[config.mk]
export PLATFORM = ihp-sg13g2
export DESIGN_NAME = leb128_encoder_flat
export DESIGN_NICKNAME = d
export VERILOG_FILES = /design/src/rtl/leb128_encoder_pkg.sv /design/src/rtl/leb128_encoder_if.sv /design/src/rtl/leb128_encoder.sv /design/src/flat_wrapper.sv
export SDC_FILE = /design/constraint.sdc
export NUM_CORES = 1
export LEC_CHECK = 0
export ABC_AREA = 1
export BUFFER_PORTS_ARGS = -buffer_cell sg13g2_buf_2
export CAP_MARGIN = 20
export CORE_MARGIN = 20
export CORE_UTILIZATION = 30
export CTS_CLUSTER_DIAMETER = 60
export DETAILED_ROUTE_END_ITERATION = 10
export MAX_ROUTING_LAYER = Metal4
export PLACE_DENSITY = 0.49
export SKIP_CTS_REPAIR_TIMING = 1
export SLEW_MARGIN = 10
export SYNTH_ARGS = -nofsm -noshare
export SYNTH_HDL_FRONTEND = slang
export SYNTH_SLANG_ARGS = --single-unit
[constraint.sdc]
create_clock -name clk -period 3.2 [get_ports clk]
set_clock_uncertainty 0.05 [all_clocks]
set_input_delay 0.32 -clock clk [delete_from_list [all_inputs] [get_ports clk]]
set_output_delay 0.32 -clock clk [all_outputs]
set_load 0.02 [all_outputs]
[src/rtl/leb128_encoder_pkg.sv]
// leb128_encoder_pkg
//   Shared definitions for the LEB128 encoder: FSM state encoding and the
//   longest legal encodings for 32-bit and 64-bit operands.
package leb128_encoder_pkg;

    typedef enum logic {
        ST_IDLE = 1'b0,
        ST_EMIT = 1'b1
    } state_t;

    // ceil(32/7) and ceil(64/7) bytes
    localparam int unsigned MAX_LEN_32 = 5;
    localparam int unsigned MAX_LEN_64 = 10;

endpackage

[src/rtl/leb128_encoder_if.sv]
// leb128_encoder_if
//   Request/response bundle of the LEB128 encoder.
//   Request side : in_valid, in_ready, in_data[63:0], in_signed, in_is64
//   Byte stream  : out_valid, out_ready, out_byte[7:0], out_last, out_index[3:0]
//   Status       : err (one-cycle pulse on a rejected request)
//   slave  = the encoder, master = the requester / byte consumer.
interface leb128_encoder_if;

    logic        in_valid;
    logic        in_ready;
    logic [63:0] in_data;
    logic        in_signed;
    logic        in_is64;
    logic        out_valid;
    logic        out_ready;
    logic [7:0]  out_byte;
    logic        out_last;
    logic [3:0]  out_index;
    logic        err;

    modport slave (
        input  in_valid, in_data, in_signed, in_is64, out_ready,
        output in_ready, out_valid, out_byte, out_last, out_index, err
    );

    modport master (
        output in_valid, in_data, in_signed, in_is64, out_ready,
        input  in_ready, out_valid, out_byte, out_last, out_index, err
    );

endinterface

[src/rtl/leb128_encoder.sv]
// leb128_encoder
//   Serialises one 32- or 64-bit operand into its ULEB128 or SLEB128 byte
//   sequence, one byte per accepted output handshake.
//   Ports:
//     clk    - single clock, rising edge
//     reset  - synchronous, active-high
//     bus    - leb128_encoder_if.slave (request in, byte stream out, err)
//   Parameter:
//     USE_64B - 1 allows 64-bit operands; 0 rejects them with an err pulse.
module leb128_encoder #(
    parameter bit USE_64B = 1'b1
) (
    input  logic                   clk,
    input  logic                   reset,
    leb128_encoder_if.slave        bus
);
    import leb128_encoder_pkg::*;

    state_t             state_q, state_d;
    logic signed [63:0] work_q, work_d;
    logic               sgn_q, sgn_d;
    logic               is64_q, is64_d;
    logic [3:0]         idx_q, idx_d;
    logic               err_q, err_d;

    logic               term_last;
    logic [3:0]         max_idx;

    // Widen the operand to the 64-bit working register.
    function automatic logic signed [63:0] latch_operand(
        input logic [63:0] d,
        input logic        sgn,
        input logic        w64
    );
        if (w64)
            return $signed(d);
        else if (sgn)
            return $signed({{32{d[31]}}, d[31:0]});
        else
            return $signed({32'b0, d[31:0]});
    endfunction

    function automatic logic signed [63:0] shift7(
        input logic signed [63:0] w,
        input logic               sgn
    );
        return sgn ? (w >>> 7) : (w >> 7);
    endfunction

    // The current byte is final once the remaining bits carry no information:
    // unsigned -> nothing left; signed -> rest is pure sign and bit 6 already
    // shows that sign to the decoder.
    function automatic logic is_last(
        input logic signed [63:0] w,
        input logic               sgn
    );
        logic signed [63:0] sh;
        sh = w >>> 7;
        if (sgn)
            return ((sh == '0) && !w[6]) || ((&sh) && w[6]);
        else
            return (w >> 7) == '0;
    endfunction

    assign max_idx   = is64_q ? 4'(MAX_LEN_64 - 1) : 4'(MAX_LEN_32 - 1);
    // Length cap is a backstop; the termination rule already ends in range.
    assign term_last = is_last(work_q, sgn_q) || (idx_q == max_idx);

    // State register: control flops reset, datapath flops free-running.
    always_ff @(posedge clk) begin
        if (reset) begin
            state_q <= ST_IDLE;
            idx_q   <= '0;
            err_q   <= 1'b0;
        end else begin
            state_q <= state_d;
            idx_q   <= idx_d;
            err_q   <= err_d;
        end
        work_q <= work_d;
        sgn_q  <= sgn_d;
        is64_q <= is64_d;
    end

    // Next-state and datapath update.
    always_comb begin
        state_d = state_q;
        work_d  = work_q;
        sgn_d   = sgn_q;
        is64_d  = is64_q;
        idx_d   = idx_q;
        err_d   = 1'b0;
        case (state_q)
            ST_IDLE: begin
                if (bus.in_valid) begin
                    if (bus.in_is64 && !USE_64B) begin
                        // Consumed but not encoded.
                        err_d = 1'b1;
                    end else begin
                        state_d = ST_EMIT;
                        sgn_d   = bus.in_signed;
                        is64_d  = bus.in_is64 & USE_64B;
                        idx_d   = '0;
                        work_d  = latch_operand(bus.in_data, bus.in_signed,
                                                bus.in_is64 & USE_64B);
                    end
                end
            end
            ST_EMIT: begin
                if (bus.out_ready) begin
                    if (term_last) begin
                        state_d = ST_IDLE;
                        idx_d   = '0;
                    end else begin
                        work_d = shift7(work_q, sgn_q);
                        idx_d  = idx_q + 4'd1;
                    end
                end
            end
            default: state_d = ST_IDLE;
        endcase
    end

    // Outputs; reset masks everything so no byte escapes in the reset cycle.
    always_comb begin
        bus.in_ready  = (state_q == ST_IDLE) && !reset;
        bus.out_valid = 1'b0;
        bus.out_byte  = '0;
        bus.out_last  = 1'b0;
        bus.out_index = reset ? 4'd0 : idx_q;
        bus.err       = err_q && !reset;
        if ((state_q == ST_EMIT) && !reset) begin
            bus.out_valid = 1'b1;
            bus.out_last  = term_last;
            bus.out_byte  = {~term_last, work_q[6:0]};
        end
    end

endmodule

[src/flat_wrapper.sv]
// flat-port wrapper written by rule: the top's interface ports become plain ports
module leb128_encoder_flat import leb128_encoder_pkg::*;
#(
    parameter bit USE_64B = 1'b1
)
  (clk, reset, bus_in_valid, bus_in_data, bus_in_signed, bus_in_is64, bus_out_ready, bus_in_ready, bus_out_valid, bus_out_byte, bus_out_last, bus_out_index, bus_err);
  leb128_encoder_if bus_i ();
  input  logic clk;
  input  logic reset;
  input wire logic [$bits(bus_i.in_valid)-1:0] bus_in_valid;
  input wire logic [$bits(bus_i.in_data)-1:0] bus_in_data;
  input wire logic [$bits(bus_i.in_signed)-1:0] bus_in_signed;
  input wire logic [$bits(bus_i.in_is64)-1:0] bus_in_is64;
  input wire logic [$bits(bus_i.out_ready)-1:0] bus_out_ready;
  output wire logic [$bits(bus_i.in_ready)-1:0] bus_in_ready;
  output wire logic [$bits(bus_i.out_valid)-1:0] bus_out_valid;
  output wire logic [$bits(bus_i.out_byte)-1:0] bus_out_byte;
  output wire logic [$bits(bus_i.out_last)-1:0] bus_out_last;
  output wire logic [$bits(bus_i.out_index)-1:0] bus_out_index;
  output wire logic [$bits(bus_i.err)-1:0] bus_err;
  assign bus_i.in_valid = bus_in_valid;
  assign bus_i.in_data = bus_in_data;
  assign bus_i.in_signed = bus_in_signed;
  assign bus_i.in_is64 = bus_in_is64;
  assign bus_i.out_ready = bus_out_ready;
  assign bus_in_ready = bus_i.in_ready;
  assign bus_out_valid = bus_i.out_valid;
  assign bus_out_byte = bus_i.out_byte;
  assign bus_out_last = bus_i.out_last;
  assign bus_out_index = bus_i.out_index;
  assign bus_err = bus_i.err;
  leb128_encoder #(.USE_64B(USE_64B)) u_core (.clk(clk), .reset(reset), .bus(bus_i));
endmodule
==> impl_metrics.toml, run 1 <==
[floorplanning]
fp.dieH_um = 214
row_count = 45
start_util = 0.307
dieArea_um2 = 45600
tapCellCount = 0
die_w_um = 214
core_um2 = 29500
io_pins = 86

[setup_path]
path_class = "register to register"
worstPathArrival_ns = 1.94
path_max_fanout = 8
worst_ep_required_time_ns = 3.33
path_cells = "nor2_2, nand2_1, nor2_1, nand3_1, nor2_2, nand2_2, nand2_2, nand2_2, buf_1, buf_1, buf_1, buf_1, nand3_1, nand2_2"
critPathSlowestCell = "dfrbpq_1"
crit_path_end_kind = "register"
startpoint_type = "register"
crit_path_max_incr_delay_ns = 0.21
rrSetupSlack_ns = 1.40

[pwr]
ir_worst_vdd_uv = 5500
p_per_area_nw_per_um2 = 335
leakage_nw = 1210
p_total_mw = 3.64

[global_routing]
grt_pass1_wl_mm = 29.0
grt_max_degree = 17
antenna_found_initial = 0
first_global_vias = 4589
grtUsageTotal = 0.0784
grt-ovfl-total = 0

[drt]
vias = 4205
ant_nets = 0
drt_pass1_iterations = 4
drt-total-wl_mm = 18.7
drtIter0Drc = 146
wl_per_cell_um = 22.4
drc = 0
avgViaCountPerCell = 5.05

[sta]
setup_violations = 0
fin_tns_setup_ns = 0
final-hold-violation-count = 0
fmax_mhz = 554
drv_fanout = 1
slew-limit-headroom = 0.897
fin_crit_ns = 1.80
worstMarginPinSlew_ns = 0.258
drv_slew = 0
period_share = 0.564
rsz0062_at_grt = "false"

[synth]
netlist_top_cells_count = "nand2_2, nand2_1, nand3_1"
ys_ff_latch = 71
yosysSeqAreaShare = 0.385
synth.distinct_cells = 29
netlist_instances = 640
postSynthAreaPerCell_um2 = 14.1
synth_area_leaders = "dfrbpq_1, nand2_2, nand3_1, nand2_1, mux2_1"
yosysWarnings = 1
synth_top_area_share = 0.385
synth_flop_cell = "dfrbpq_1"
yosysMostFrequentCell = "nand2_2"
syn_area_um2 = 9040
synth_top_area_cell = "dfrbpq_1"

[outcome]
status = "complete, but fails checks"
violations = "fanout limit"

[clocking]
h-tree-depth = 4
path_clk_slew_ns = 0.03
cts_tree = "built"
clockBufferDepth = 2
numCtsBuffers = 17
clock-root-buffer = "buf_8"
clk_latency_ns = 0.30
clock_sinks = 71

[placement]
hpwlAfterDp_mm = 15.6
port_buffers = 84
gp_congestion = 0.619
placedCellCount = 806

[layout]
syn_to_final_growth_pct = 20.4
nets = 895
n_antenna_cell = 0
final_cell_count_no_fill = 832
post-route-util = 0.369
final_layout_size_suffix_gt1_frac = 0.311

[worst_hold_path]
min_path_type = "primary input to register"

[flow_run]
drv_cap = 0
-- logic make-up (layout without fill, tap and decap cells) --
family          count (synthesis)  in the layout  share of synthesized area
compound gates                 51             51                     0.0524
xor+xnor                        2              2                    0.00321
buf+inv                       105            227                      0.107
flops                          71             71                      0.385
mux                            31             31                     0.0622
other cells                     2             72                    0.00161
simple gates                  378            378                      0.388
-- worst paths after layout --
kind                       endpoint              start  depth (start not counted)
setup / recovery  u_core.work_q[34]  u_core.work_q[10]                         14
hold reg to reg    u_core.work_q[4]   u_core.work_q[4]                          2
setup reg to reg  u_core.work_q[34]  u_core.work_q[10]                         14
hold / removal       u_core.state_q              reset                          2
-- routing by layer --
layer	wire [um]	part of all wire	global-route usage
Metal5	0	0	-
Metal2	9940	0.53	0.138
Metal3	8510	0.46	0.0932
Metal4	209	0.011	0
-- cells in the final DEF, fill, tap and decap left out, drive strengths merged, types with 11 or more instances in the layout --
cell    synthesis  layout
nand3          73      73
a21oi          37      37
nor2           53      53
tiehi           1      71
mux2           31      31
inv            64      73
buf            41     154
nand2         210     210
dfrbpq         71      71
nor3           26      26
o21ai          11      11
-- registers in the layout (all words and copies together) (netlist names) --
signal,flops
u_core.idx_q,4
u_core.is64_q,1
u_core.sgn_q,1
u_core.state_q,1
u_core.work_q,64
-- worst max-delay path, delay by kind of cell (launching register included) --
kind,cells,cell delay [ns]
simple gates,10,0.80
flops,1,0.21
buf+inv,4,0.64
-- final cells by class --
cell class	instances	area, um2
Sequential cell	71	3480
Tie cell	72	523
Inverter	64	361
Fill cell	1994	18600
Multi-Input combinational cell	462	4580
Clock buffer	17	749
Clock inverter	9	49.0
Timing Repair Buffer	137	1150
-- power by group --
part | switching [mW] | internal, mW | total, mW
Combinational | 0.410 | 0.361 | 0.771
Sequential | 0.201 | 1.60 | 1.80
Clock | 0.318 | 0.756 | 1.07
-- stage by stage --
stage	setup slack, ns	area [um2]	hold WS [ns]
after floorplan	1.84	9550	0.216
after global placement	1.44	10100	0.225
after detailed placement	1.38	10100	0.229
after CTS	1.35	10900	0.152
after global routing	1.21	10900	0.158
final	1.40	10900	0.176
(Power assumes the default switching activity.)
==> run 2, diff against run 1 <==
Clock period 3.2 ns to 1.9 ns, I/O delays scaled along.
==> run 2 against run 1 <==
  * The run still ends with fanout limit unresolved
  * Wire length grew 2.8%
  * Die area is the same
  * Global-route usage grew 0.23 points
  * Sequential power grew 68%
  * Core utilization grew 0.26 points
  * Non-clock buffer count grew 5
  * Combinational power grew 73%
  * Largest power group unchanged
==> impl_metrics.toml, run 2 (same netlist as run 1, synthesis figures left out) <==
[setup_path]
path_class = "register to output port"
worstPathArrival_ns = 1.45
worst_ep_required_time_ns = 1.66
rrSetupSlack_ns = 0.25
reg2regPathDepth = 13
path_max_fanout = 5
crit_path_end_kind = "output port"
reg2reg_from = "u_core.work_q[10]"
startpoint_type = "register"
reg2reg_to = "u_core.work_q[23]"

[worst_hold_path]
worstHoldStart = "reset"
whs_endpoint = "u_core.state_q"
holdPathStages = 2
min_path_type = "primary input to register"

[pwr]
leakage_nw = 1210
p_total_mw = 6.17
p_per_area_nw_per_um2 = 563
ir_worst_vdd_uv = 10600

[sta]
drv_slew = 0
fmax_mhz = 593
setup_violations = 0
fin_tns_setup_ns = 0
worstMarginPinSlew_ns = 0.302
fin_ws_ns = 0.215
final-hold-violation-count = 0
fin_crit_ns = 1.69
drv_fanout = 1
period_share = 0.887
rsz0062_at_grt = "false"
slew-limit-headroom = 0.880

[clocking]
clock-root-buffer = "buf_8"
clk_latency_ns = 0.30
path_clk_slew_ns = 0.03
clock_sinks = 71
cts_tree = "built"
h-tree-depth = 4
clockBufferDepth = 2
numCtsBuffers = 17

[floorplanning]
fp.dieH_um = 214
tapCellCount = 0
row_count = 45
start_util = 0.307
core_um2 = 29500
dieArea_um2 = 45600
io_pins = 86
die_w_um = 214

[drt]
vias = 4241
avgViaCountPerCell = 5.07
drt_pass1_iterations = 4
drc = 0
drtIter0Drc = 165
drt-total-wl_mm = 19.2
wl_per_cell_um = 22.9
ant_nets = 0

[layout]
top_regs = "u_core.work_q (64), u_core.idx_q (4)"
nets = 900
n_antenna_cell = 0
mostFrequentLayoutCells = "nand2_2, buf_2, nand2_1, nand3_1"
final_layout_size_suffix_gt1_frac = 0.318
final_common_cell = "nand2_2"
post-route-util = 0.372
regMostFlops = "u_core.work_q"
largest_register_ffs = 64
syn_to_final_growth_pct = 21.3

[global_routing]
grt-ovfl-total = 0
first_global_vias = 4748
grtUsageTotal = 0.0806
grt_max_degree = 17
grt_pass1_wl_mm = 30.0
antenna_found_initial = 0

[outcome]
status = "complete, but fails checks"
violations = "fanout limit"

[placement]
gp_congestion = 0.621
port_buffers = 84
pre_cts_ws_ns = 0.271
hpwlAfterDp_mm = 15.9

[flow_run]
drv_cap = 0
run 2: cell count changes in the layout (fill, tap and decap cells not counted), sizes merged:
| cell | before | now |
|---|---|---|
| buf | 154 | 159 |
run 2: worst max path at each step:
stage,cells past startpoint,startpoint,end
final,11,u_core.work_q[10],bus_out_byte[7]
after global routing,11,u_core.work_q[10],bus_out_byte[7]
after CTS,11,u_core.work_q[10],bus_out_byte[7]
after detailed placement,13,u_core.work_q[10],u_core.work_q[23]
after global placement,13,u_core.work_q[10],u_core.work_q[18]
after floorplan,15,u_core.work_q[8],u_core.work_q[56]
run 2: critical path, cell delays in order (launching register included):
cell and delay, ns:
dfrbpq_1 0.21, nor2_2 0.07, nand2_1 0.06, nor2_1 0.13
nand3_1 0.11, nor2_2 0.10, nand2_2 0.08, nand2_2 0.05
inv_1 0.07, nand2_1 0.12, inv_1 0.05, buf_2 0.10
run 2: per-stage QoR:
stage	instance area, um2	std cells	hold WS (ns)
floorplan	9550	710	0.216
global placement	10200	811	0.226
detailed placement	10200	811	0.228
CTS	11000	837	0.0326
global route	11000	837	0.0457
finish	11000	837	0.0557
run 2: where the power goes:
group | switching (mW) | total, mW | internal (mW)
Combinational | 0.705 | 1.33 | 0.626
Clock | 0.536 | 1.81 | 1.27
Sequential | 0.343 | 3.03 | 2.69
Total | 1.58 | 6.17 | 4.59
run 2: final cells by class:
cell class	count	area, um2
fill	1967	18500
clock buffer	17	749
timing repair buffer	142	1220
multi-input combinational	462	4580
clock inverter	9	49.0
sequential	71	3480
tie	72	523
inverter	64	361
run 2: routing by layer:
metal	routed length (um)	track usage
Metal2	10200	0.139
Metal3	8870	0.0979
Metal4	92	0
Metal5	0	-
==> run 3, diff against run 2 <==
--- a/config.mk
+++ b/config.mk
@@ -14,5 +14,4 @@
 export DETAILED_ROUTE_END_ITERATION = 10
 export MAX_ROUTING_LAYER = Metal4
-export PLACE_DENSITY = 0.49
 export SKIP_CTS_REPAIR_TIMING = 1
 export SLEW_MARGIN = 10
==> constraint.sdc (replaced) <==
create_clock -name clk -period 1.91 [get_ports clk]
set_clock_uncertainty 0.05 [all_clocks]
set_input_delay 0.191 -clock clk [delete_from_list [all_inputs] [get_ports clk]]
set_output_delay 0.191 -clock clk [all_outputs]
set_load 0.01 [all_outputs]
==> run 3 against run 2 <==
  * The flow still finishes with violations (fanout limit)
  * Non-clock buffer count down 4
  * Total power fell by 0.95%
  * Global-route usage down 0.29 points
  * Count of clock-buffer cells in the layout unchanged
  * First-iteration DRC count shrank 33%
  * Critical path type unchanged
  * Worst hold slack lost 0.010 ns
  * Cell count down 0.48%
  * Core utilization fell by 0.16 points
  * Critical path depth did not move
  * Wire length decreased by 4.1%
  * Worst setup slack better by 0.069 ns
  * Die area stayed put
==> impl_metrics.toml, run 3 (same netlist as run 1, synthesis figures left out) <==
[setup_path]
worst_ep_required_time_ns = 1.67
reg2regPathDepth = 13
critPathSlowestCell = "dfrbpq_1"
crit_path_max_incr_delay_ns = 0.22
path_max_fanout = 5
crit_path_end_kind = "output port"
path_class = "register to output port"
reg2reg_to = "u_core.work_q[23]"
rrSetupSlack_ns = 0.29
reg2reg_from = "u_core.work_q[15]"
startpoint_type = "register"
path_cells = "nor2_2, nand2_1, nor2_1, nand3_1, nor2_2, nand2_2, nand2_2, inv_1, nand2_1, inv_1, buf_2"
worstPathArrival_ns = 1.38

[sta]
period_share = 0.851
fin_crit_ns = 1.63
drv_slew = 0
final-hold-violation-count = 0
slew-limit-headroom = 0.888
worstMarginPinSlew_ns = 0.280
fmax_mhz = 615
fin_tns_setup_ns = 0
setup_violations = 0
rsz0062_at_grt = "false"
drv_fanout = 1

[layout]
nets = 896
syn_to_final_growth_pct = 20.7
final_cell_area_um2 = 10900
ff_latch_area_um2 = 3480
final_common_cell = "nand2_2"
multiInputGateArea_um2 = 4580
n_antenna_cell = 0
nFillCells = 1972
top_regs = "u_core.work_q (64), u_core.idx_q (4)"
final_layout_size_suffix_gt1_frac = 0.317
largest_register_ffs = 64
mostFrequentLayoutCells = "nand2_2, buf_2, nand2_1, nand3_1"
regMostFlops = "u_core.work_q"

[pwr]
leakage_nw = 1210
p_sw_frac = 0.255
p_per_area_nw_per_um2 = 560
p_seq_frac = 0.493
p_switching_mw = 1.56
p_comb_frac = 0.211
internal_power_mw = 4.55
p_clk_frac = 0.296
ir_worst_vdd_uv = 11700
p_total_mw = 6.11

[drt]
dr_wl_metal3_mm = 8.24
drt_pass1_iterations = 4
metal2_length_mm = 9.99
drc = 0
ant_nets = 0
metal4WireLength_um = 156
drt-total-wl_mm = 18.4
vias = 4223
avgViaCountPerCell = 5.07
drtIter0Drc = 110
wl_per_cell_um = 22.1

[floorplanning]
core_um2 = 29500
io_pins = 86
tapCellCount = 0
dieArea_um2 = 45600
die_w_um = 214
row_count = 45
start_util = 0.307
fp.dieH_um = 214

[global_routing]
first_global_vias = 4481
grt-ovfl-total = 0
grt_pass1_wl_mm = 28.7
grt_max_degree = 17
grtUsageTotal = 0.0778
antenna_found_initial = 0

[placement]
hpwlAfterDp_mm = 15.3
port_buffers = 84
place_area_um2 = 10100
gp_congestion = 0.611

[outcome]
violations = "fanout limit"
status = "complete, but fails checks"

[clocking]
h-tree-depth = 4
cts_tree = "built"
clock_sinks = 71
clk_latency_ns = 0.30
clock-root-buffer = "buf_8"
clockBufferDepth = 2
path_clk_slew_ns = 0.03
numCtsBuffers = 17

[worst_hold_path]
whs_endpoint = "u_core.sgn_q"
min_path_type = "primary input to register"
worstHoldStart = "bus_in_valid"
holdPathStages = 3

[flow_run]
drv_cap = 0
-- run 3: area by class of cell --
cell class              count  area share
multi-input cells         462       0.419
flip-flops and latches     71       0.319
repair buffers            138       0.108
clock buffers              17      0.0687
tie cells                  72      0.0479
inverters                  64      0.0331
clock inverters             9     0.00449
-- run 3: worst max-delay path, delay by kind of cell, from the launching register on --
| family | cells | cell delay, ns |
|---|---|---|
| buffers and inverters | 3 | 0.20 |
| DFF | 1 | 0.22 |
| and+or+nand+nor | 8 | 0.67 |
-- run 3: how the worst max path moves through the flow --
stage,from,end,slack (ns),depth (start not counted)
2_1_floorplan,u_core.work_q[8],u_core.work_q[56],0.70,15
5_1_grt,u_core.work_q[63],u_core.work_q[23],0.1,13
4_1_cts,u_core.work_q[15],bus_out_byte[7],0.23,11
3_5_place_dp,u_core.work_q[15],u_core.work_q[23],0.27,13
6_report,u_core.work_q[15],bus_out_byte[7],0.28,11
3_3_place_gp,u_core.work_q[63],u_core.work_q[15],0.32,13
-- run 3: power groups by stage --
| stage | Clock, mW | Combinational [mW] | Sequential [mW] |
|---|---|---|---|
| 2_1_floorplan | 0 | 1.12 | 2.93 |
| 3_3_place_gp | 0 | 1.29 | 3.02 |
| 3_5_place_dp | 0 | 1.30 | 3.03 |
| 4_1_cts | 1.84 | 1.30 | 3.02 |
| 5_1_grt | 1.90 | 1.45 | 3.07 |
| 6_report | 1.81 | 1.29 | 3.01 |
-- run 3: per-stage QoR --
step                setup WS (ns)  std cells  hold WS (ns)   util
global route               0.0955        833        0.0266  0.370
floorplan                   0.696        710         0.216      -
global placement            0.317        807         0.223  0.343
finish                      0.284        833        0.0457  0.370
CTS                         0.232        833        0.0228  0.370
detailed placement          0.272        807         0.226  0.343
-- run 3: metal layers --
metal | share of wire | track usage
Metal2 | 0.54 | 0.139
Metal3 | 0.45 | 0.0903
Metal4 | 0.0085 | 0
Metal5 | 0 | -
